### src/rtl/w_cond_pkg.sv
// Shared definitions for the w input conditioner: debounce FSM state
// encoding, default parameter values and a counter sizing helper.
package w_cond_pkg;

    typedef enum logic [1:0] {
        S_LO     = 2'd0,
        S_LO_CHK = 2'd1,
        S_HI     = 2'd2,
        S_HI_CHK = 2'd3
    } state_t;

    localparam int SYNC_STAGES_DEF     = 2;
    localparam int DEBOUNCE_CYCLES_DEF = 4;
    localparam int CNT_W_DEF           = 8;

    // Number of bits needed to hold any count in 0..max_count.
    function automatic int cnt_bits(input int max_count);
        return (max_count < 1) ? 1 : $clog2(max_count + 1);
    endfunction

    // Smallest counter that fits the default debounce length.
    localparam int CNT_W_MIN = cnt_bits(DEBOUNCE_CYCLES_DEF - 1);

endpackage

### src/rtl/sync_chain.sv
// Multi-flop synchronizer for a single asynchronous level.
// STAGES flops deep (2..4); async active-low reset clears the chain to 0.
module sync_chain #(
    parameter int STAGES = 2
) (
    input  logic clk,
    input  logic reset,
    input  logic d,
    output logic q
);

    logic [STAGES-1:0] sync_r;

    // Shift the raw level through the synchronizer flops.
    always_ff @(posedge clk or negedge reset) begin
        if (!reset) begin
            sync_r <= '0;
        end else begin
            sync_r <= {sync_r[STAGES-2:0], d};
        end
    end

    assign q = sync_r[STAGES-1];

endmodule

### src/rtl/w_input_conditioner.sv
// Debounces a raw switch level into the clean, synchronous `w` level.
// Path: sync_chain -> debounce FSM with stability counter -> registered w.
// Optional macro W_INPUT_CONDITIONER_EDGE_OUT_EN enables one-cycle
// w_rise / w_fall pulses; without it both are tied low with no flops.
module w_input_conditioner
    import w_cond_pkg::*;
#(
    parameter int SYNC_STAGES     = SYNC_STAGES_DEF,
    parameter int DEBOUNCE_CYCLES = DEBOUNCE_CYCLES_DEF,
    parameter int CNT_W           = CNT_W_DEF
) (
    input  logic clk,
    input  logic reset,
    input  logic w_raw,
    output logic w,
    output logic busy,
    output logic w_rise,
    output logic w_fall
);

    localparam logic [CNT_W-1:0] CNT_ZERO = CNT_W'(0);
    localparam logic [CNT_W-1:0] CNT_ONE  = CNT_W'(1);
    localparam logic [CNT_W-1:0] CNT_LAST = CNT_W'(DEBOUNCE_CYCLES - 1);

    logic             s_s;
    state_t           state_r;
    logic [CNT_W-1:0] cnt_r;
    logic             w_r;
    logic             busy_r;

    sync_chain #(
        .STAGES (SYNC_STAGES)
    ) u_sync (
        .clk   (clk),
        .reset (reset),
        .d     (w_raw),
        .q     (s_s)
    );

    // Debounce FSM; w and busy are registered alongside the next state.
    always_ff @(posedge clk or negedge reset) begin
        if (!reset) begin
            state_r <= S_LO;
            cnt_r   <= CNT_ZERO;
            w_r     <= 1'b0;
            busy_r  <= 1'b0;
        end else begin
            case (state_r)
                S_LO: begin
                    w_r <= 1'b0;
                    if (s_s) begin
                        state_r <= S_LO_CHK;
                        cnt_r   <= CNT_ONE;
                        busy_r  <= 1'b1;
                    end else begin
                        state_r <= S_LO;
                        cnt_r   <= CNT_ZERO;
                        busy_r  <= 1'b0;
                    end
                end
                S_LO_CHK: begin
                    if (!s_s) begin
                        // Bounce: drop all accumulated credit.
                        state_r <= S_LO;
                        cnt_r   <= CNT_ZERO;
                        w_r     <= 1'b0;
                        busy_r  <= 1'b0;
                    end else if (cnt_r == CNT_LAST) begin
                        state_r <= S_HI;
                        cnt_r   <= CNT_ZERO;
                        w_r     <= 1'b1;
                        busy_r  <= 1'b0;
                    end else begin
                        state_r <= S_LO_CHK;
                        cnt_r   <= cnt_r + CNT_ONE;
                        w_r     <= 1'b0;
                        busy_r  <= 1'b1;
                    end
                end
                S_HI: begin
                    w_r <= 1'b1;
                    if (!s_s) begin
                        state_r <= S_HI_CHK;
                        cnt_r   <= CNT_ONE;
                        busy_r  <= 1'b1;
                    end else begin
                        state_r <= S_HI;
                        cnt_r   <= CNT_ZERO;
                        busy_r  <= 1'b0;
                    end
                end
                S_HI_CHK: begin
                    if (s_s) begin
                        state_r <= S_HI;
                        cnt_r   <= CNT_ZERO;
                        w_r     <= 1'b1;
                        busy_r  <= 1'b0;
                    end else if (cnt_r == CNT_LAST) begin
                        state_r <= S_LO;
                        cnt_r   <= CNT_ZERO;
                        w_r     <= 1'b0;
                        busy_r  <= 1'b0;
                    end else begin
                        state_r <= S_HI_CHK;
                        cnt_r   <= cnt_r + CNT_ONE;
                        w_r     <= 1'b1;
                        busy_r  <= 1'b1;
                    end
                end
                default: begin
                    state_r <= S_LO;
                    cnt_r   <= CNT_ZERO;
                    w_r     <= 1'b0;
                    busy_r  <= 1'b0;
                end
            endcase
        end
    end

    assign w    = w_r;
    assign busy = busy_r;

`ifdef W_INPUT_CONDITIONER_EDGE_OUT_EN
    logic rise_s;
    logic fall_s;
    logic w_rise_r;
    logic w_fall_r;

    // Detect the edge that completes a qualification in either direction.
    always_comb begin
        rise_s = 1'b0;
        fall_s = 1'b0;
        if ((state_r == S_LO_CHK) && s_s && (cnt_r == CNT_LAST)) begin
            rise_s = 1'b1;
        end else if ((state_r == S_HI_CHK) && !s_s && (cnt_r == CNT_LAST)) begin
            fall_s = 1'b1;
        end else begin
            rise_s = 1'b0;
            fall_s = 1'b0;
        end
    end

    // Register the pulses so they line up with the first cycle of the new w.
    always_ff @(posedge clk or negedge reset) begin
        if (!reset) begin
            w_rise_r <= 1'b0;
            w_fall_r <= 1'b0;
        end else begin
            w_rise_r <= rise_s;
            w_fall_r <= fall_s;
        end
    end

    assign w_rise = w_rise_r;
    assign w_fall = w_fall_r;
`else
    assign w_rise = 1'b0;
    assign w_fall = 1'b0;
`endif

endmodule

### config.mk
export PLATFORM = asap7
export DESIGN_NAME = w_input_conditioner
export DESIGN_NICKNAME = d
export VERILOG_FILES = /design/src/rtl/w_cond_pkg.sv /design/src/rtl/sync_chain.sv /design/src/rtl/w_input_conditioner.sv
export SDC_FILE = /design/constraint.sdc
export NUM_CORES = 1
export LEC_CHECK = 0
export BUFFER_PORTS_ARGS = -buffer_cell BUFx2_ASAP7_75t_R
export CORE_AREA = 1.2 1.2 6 6.2
export CORNER = WC
export CTS_BUF_LIST = BUFx4_ASAP7_75t_R BUFx8_ASAP7_75t_R
export DETAILED_ROUTE_END_ITERATION = 8
export DIE_AREA = 0 0 7.2 7.4
export GPL_TIMING_DRIVEN = 0
export HOLD_SLACK_MARGIN = 3.0
export PLACE_DENSITY = 0.64
export SYNTH_ARGS = -nofsm -noshare
export SYNTH_HDL_FRONTEND = slang
export SYNTH_SLANG_ARGS = --single-unit
### constraint.sdc
# times in ps, capacitances in fF
create_clock -name clk -period 820 [get_ports clk]
set_clock_uncertainty 20 [all_clocks]
set_input_delay 164 -clock clk [delete_from_list [all_inputs] [get_ports clk]]
set_output_delay 164 -clock clk [all_outputs]
set_load 1 [all_outputs]
# ---- Word-level counts from Yosys, hierarchy flattened
# Index checks and enable logic that the tools add are counted.
dict set report op_classes {
  add_sub_neg 1
  n_eq_ne 4
  n_mux 23
  reduce_logical 1
}
# operator count
set ops {}
lappend ops {{case mux 8 bit (4 select lines)} 1}
lappend ops {{two-way mux 8 bit} 3}
lappend ops {{two-way mux 1 bit} 12}
lappend ops {{adder 8 x 1 -> 8 bit (second input constant)} 1}
lappend ops {{== test 8 x 2 -> 1 bit (second input constant)} 1}
lappend ops {{two-way mux 2 bit} 4}
lappend ops {{case mux 1 bit (4 select lines)} 2}
lappend ops {{case mux 2 bit (4 select lines)} 1}
lappend ops {{== test 2 bit (second input constant)} 2}
lappend ops {{== test 2 x 1 -> 1 bit (second input constant)} 1}
lappend ops {{zero test 2 bit} 1}
dict set report totals {
  ff_bits 14
  input_bits 3
}

# ---- Depth between registers and ports, before layout
dict set report logic_depth {
  depth_word 4
  ltp_mapped 3
  depth_no_buf 3
}

# ---- Cells and area by module
# Synthesis repeated with hierarchy kept, for this count alone.
dict set report unflattened {
  cells_unflattened 57
  area_unflattened_um2 8.792
}
# mod instances cells_each area_each_um2 seq_area_each_um2
set by_module_without_submodules {}
lappend by_module_without_submodules {w_input_conditioner 1 52 7.844 3.791}
lappend by_module_without_submodules {sync_chain 1 5 0.948 0.758}

# ---- Worst setup path before layout
# Ideal clock, no wire load.
dict set report synth_path {
  path_kind {reg2reg}
  from {register cnt_r[0]}
  to {register cnt_r[5]}
  setup_ps 35.6
  t_arrival_ps 304.3
  t_required_ps 764.4
  setup_slack_ps 460.1
  path_stages_with_launch 4
  path_buffers 0
  synth_period_minus_slack_ps 359.9
  cell_sequence {DFFASRHQNx1 -> OR5x1 -> XOR2x2 -> AND3x1}
}
dict set report synth_between {
  elab_chain_cells 4
  word_cells_on_any_way 6
}
# item line_no
set synth_lines {}
lappend synth_lines {{from (decl)} w_input_conditioner.sv:27} ;# logic [CNT_W-1:0] cnt_r;
lappend synth_lines {{from (signal assigned)} w_input_conditioner.sv:75} ;# cnt_r <= cnt_r + CNT_ONE;
lappend synth_lines {{from (signal assigned)} w_input_conditioner.sv:105} ;# cnt_r <= cnt_r + CNT_ONE;
lappend synth_lines {{adder 8 x 1 -> 8 bit / == test 8 x 2 -> 1 bit (equally long branches)} -}
lappend synth_lines {{two-way mux 8 bit (*)} {w_input_conditioner.sv:68, w_input_conditioner.sv:98}}
lappend synth_lines {{two-way mux 8 bit, on equally long branches} {w_input_conditioner.sv:93, w_input_conditioner.sv:62}}
lappend synth_lines {{case mux 8 bit (4 select lines) (*)} w_input_conditioner.sv:48} ;# case (state_r)
# Mark *: on every way between the ends. The rest lies on a longest branch, timed or not.

==> impl_metrics.toml <==
[critical_path]
endpoint_kind = "primary output"
start_kind = "flip-flop"
worstPathRequired_ps = 636
worstPathMaxFanout = 4
critPathArrivalTime_ps = 248
r2r.worst_path.cells = 3
critPathKind = "reg2out"

[sta]
slew_headroom_pct = 68.7
finalHoldViolations = 0
setup-tns-final_ps = 0
worst_pin_slew_ps = 100
drv_slew = 0
fmaxAchievable_mhz = 2320
rsz0062_at_grt = "no"
final-setup-viol-count = 0
setup_ws_ps = 388
period_minus_slack_ps = 432
finalCritPeriodShare_pct = 52.7

[finish]
n_fill_cell = 141
syn2layout_area_growth_pct = 26.6
postLayoutCellArea_sq_um = 10.9
diodes = 0
drive_above_1_share_pct = 32.4
finish.utilization_pct = 50.0
fin_nets = 78

[detailed_routing]
wl_m3_microns = 65
drt_pass1_iterations = 2
drtIter0Drc = 25
dr_wl_m4_microns = 11
num_vias = 572
vias_per_cell = 5.30
wl_microns = 137
drc = 0
drtAntennaViolNets = 0
routedWlPerCell_microns = 1.27
m2_length_microns = 53

[floorplan]
initial_utilization_pct = 39.5
boundaryPins = 7
fp.dieArea_sq_um = 53.3
rows = 17
core-area_sq_um = 21.8
die_height_microns = 7.40
die_w_microns = 7.20

[synthesis]
ys_ff_latch = 12
syn_avg_cell_area_sq_um = 0.160
synthCells = 54
ys_seq_area_share_pct = 52.8
synth_common_cells = "12 x DFFASRHQNx1, 6 x NAND2x1, 5 x AND4x2, 4 x OR3x1"
yosys_warnings = 1
yosysMostFrequentCell = "DFFASRHQNx1"
synthTopCellsByArea = "DFFASRHQNx1 53%, AND4x2 6.8%, NAND2x1 6.1%"
synthFlopType = "DFFASRHQNx1"
syn_area_sq_um = 8.62
yosys.area.top_type = "DFFASRHQNx1"
yosysTopAreaCellShare_pct = 52.8
synth.distinct_cells = 21
async_flop_share_pct = 100

[global_route]
grt_max_degree = 13
grt_pass1_wl_microns = 235
grt_usage_pct = 3.65
grt_overflow = 0
grt_pass1_vias = 558

[clocking]
clockBufferDepth = 2
numCtsBuffers = 3
cts_tree = "done"
post-cts-setup-buffers = 0
htreeDepth = 1
clkSlewWorstSetupHoldPaths_ps = 26
insertion_delay_ps = 69
clock-root-buffer = "BUFx4"
hold_buffers = 0
clock_sinks = 12
ctsResizeCount = 0

[power_and_ir_drop]
switching_share_pct = 32.6
p_leak_nw = 102
pwr-share-comb_pct = 29.7
intPower_uw = 29.0
p_total_uw = 43.1
clkPwrFrac_pct = 30.1
power.switching_uw = 14.0
p_per_area_mw_per_mm2 = 3960
ir_drop_uv = 1880
p_seq_share_pct = 40.3

[job]
max_cap_viol_count = 0

[place]
dp_slack_ps = 444
port_buffers = 4
gp_congestion = 0.451
hpwlAfterDp_microns = 103
place_area_sq_um = 10.4

[outcome]
status = "finished clean"

[hold_path]
hold_path_depth = 1
hold_class = "reg2reg"
## critical path, stage by stage, from the launching register on
cell and delay [ps]:
DFFASRHQNx1 103, INVx1 38, BUFx2 38
## layout make-up
class | instances | area (sq um) | area share, %
clock buffers | 4 | 0.481 | 4.41
repair buffers | 4 | 0.292 | 2.67
tie cells | 14 | 0.612 | 5.61
plain buffers | 2 | 0.146 | 1.34
flip-flops and latches | 12 | 4.55 | 41.7
well taps | 34 | 0.991 | 9.09
multi-input cells | 35 | 3.70 | 34.0
inverters | 3 | 0.131 | 1.20
## cell families (layout without fill, tap and decap cells)
family                    count (synthesis)  in the layout  share of synthesized area, %
xor gates and xnor gates                  3              3                          5.58
AOI/OAI and AO/OA                         4              4                          5.25
DFF                                      12             12                          52.8
and+or+nand+nor                          28             28                          32.1
buffers and inverters                     5             13                          3.21
other                                     2             14                          1.02
## cells in the final DEF (no fill, tap or decap), types with 2 or more instances in the layout
| master | count |
|---|---|
| AND2x2 | 3 |
| AND3x1 | 2 |
| AND4x2 | 5 |
| BUFx2 | 6 |
| BUFx4 | 3 |
| DFFASRHQNx1 | 12 |
| INVx1 | 3 |
| NAND2x1 | 6 |
| OAI21x1 | 2 |
| OR3x1 | 4 |
| OR5x1 | 2 |
| TIEHIx1 | 12 |
| TIELOx1 | 2 |
| XOR2x2 | 3 |
## per-layer routing
layer,global-route usage [%],vias to the layer above,share of wire (%)
M7,0,-,0
M2,7.58,320,39
M3,6.95,29,47
M6,0,0,0
M1,-,215,-
M4,1.44,8,8.0
M5,2.02,0,4.4
## worst paths after layout
check | startpoint | endpoint | slack, ps
worst max register to register | cnt_r[0] | cnt_r[5] | 445
worst min register to register | u_sync.sync_r[0] | u_sync.sync_r[1] | 48
worst max-delay path | state_r[0] | busy | 388
max in group asynchronous | reset | cnt_r[3] | 682
worst min-delay path | u_sync.sync_r[0] | u_sync.sync_r[1] | 48
min in group asynchronous | reset | state_r[0] | 76
## power by group through the flow
stage	registers, mW	clock network (mW)	logic, mW
2_1_floorplan	0.0169	0	0.0102
3_3_place_gp	0.0175	0	0.0126
3_5_place_dp	0.0177	0	0.0128
4_1_cts	0.0174	0.0130	0.0128
5_1_grt	0.0176	0.0135	0.0136
6_report	0.0174	0.0130	0.0128
## state kept, by name, indices dropped and copies added, names as in the netlist
register and flops:
cnt_r 8, u_sync.sync_r 2, state_r 2
## through the flow
step / hold slack, ps / std cells
final: 48.1 / 108
after global routing: 51.4 / 108
after CTS: 48.2 / 108
after detailed placement: 48.4 / 104
after global placement: 47.9 / 104
after floorplan: 47.2 / 66
Note: power is estimated with default switching activity, not from simulation.
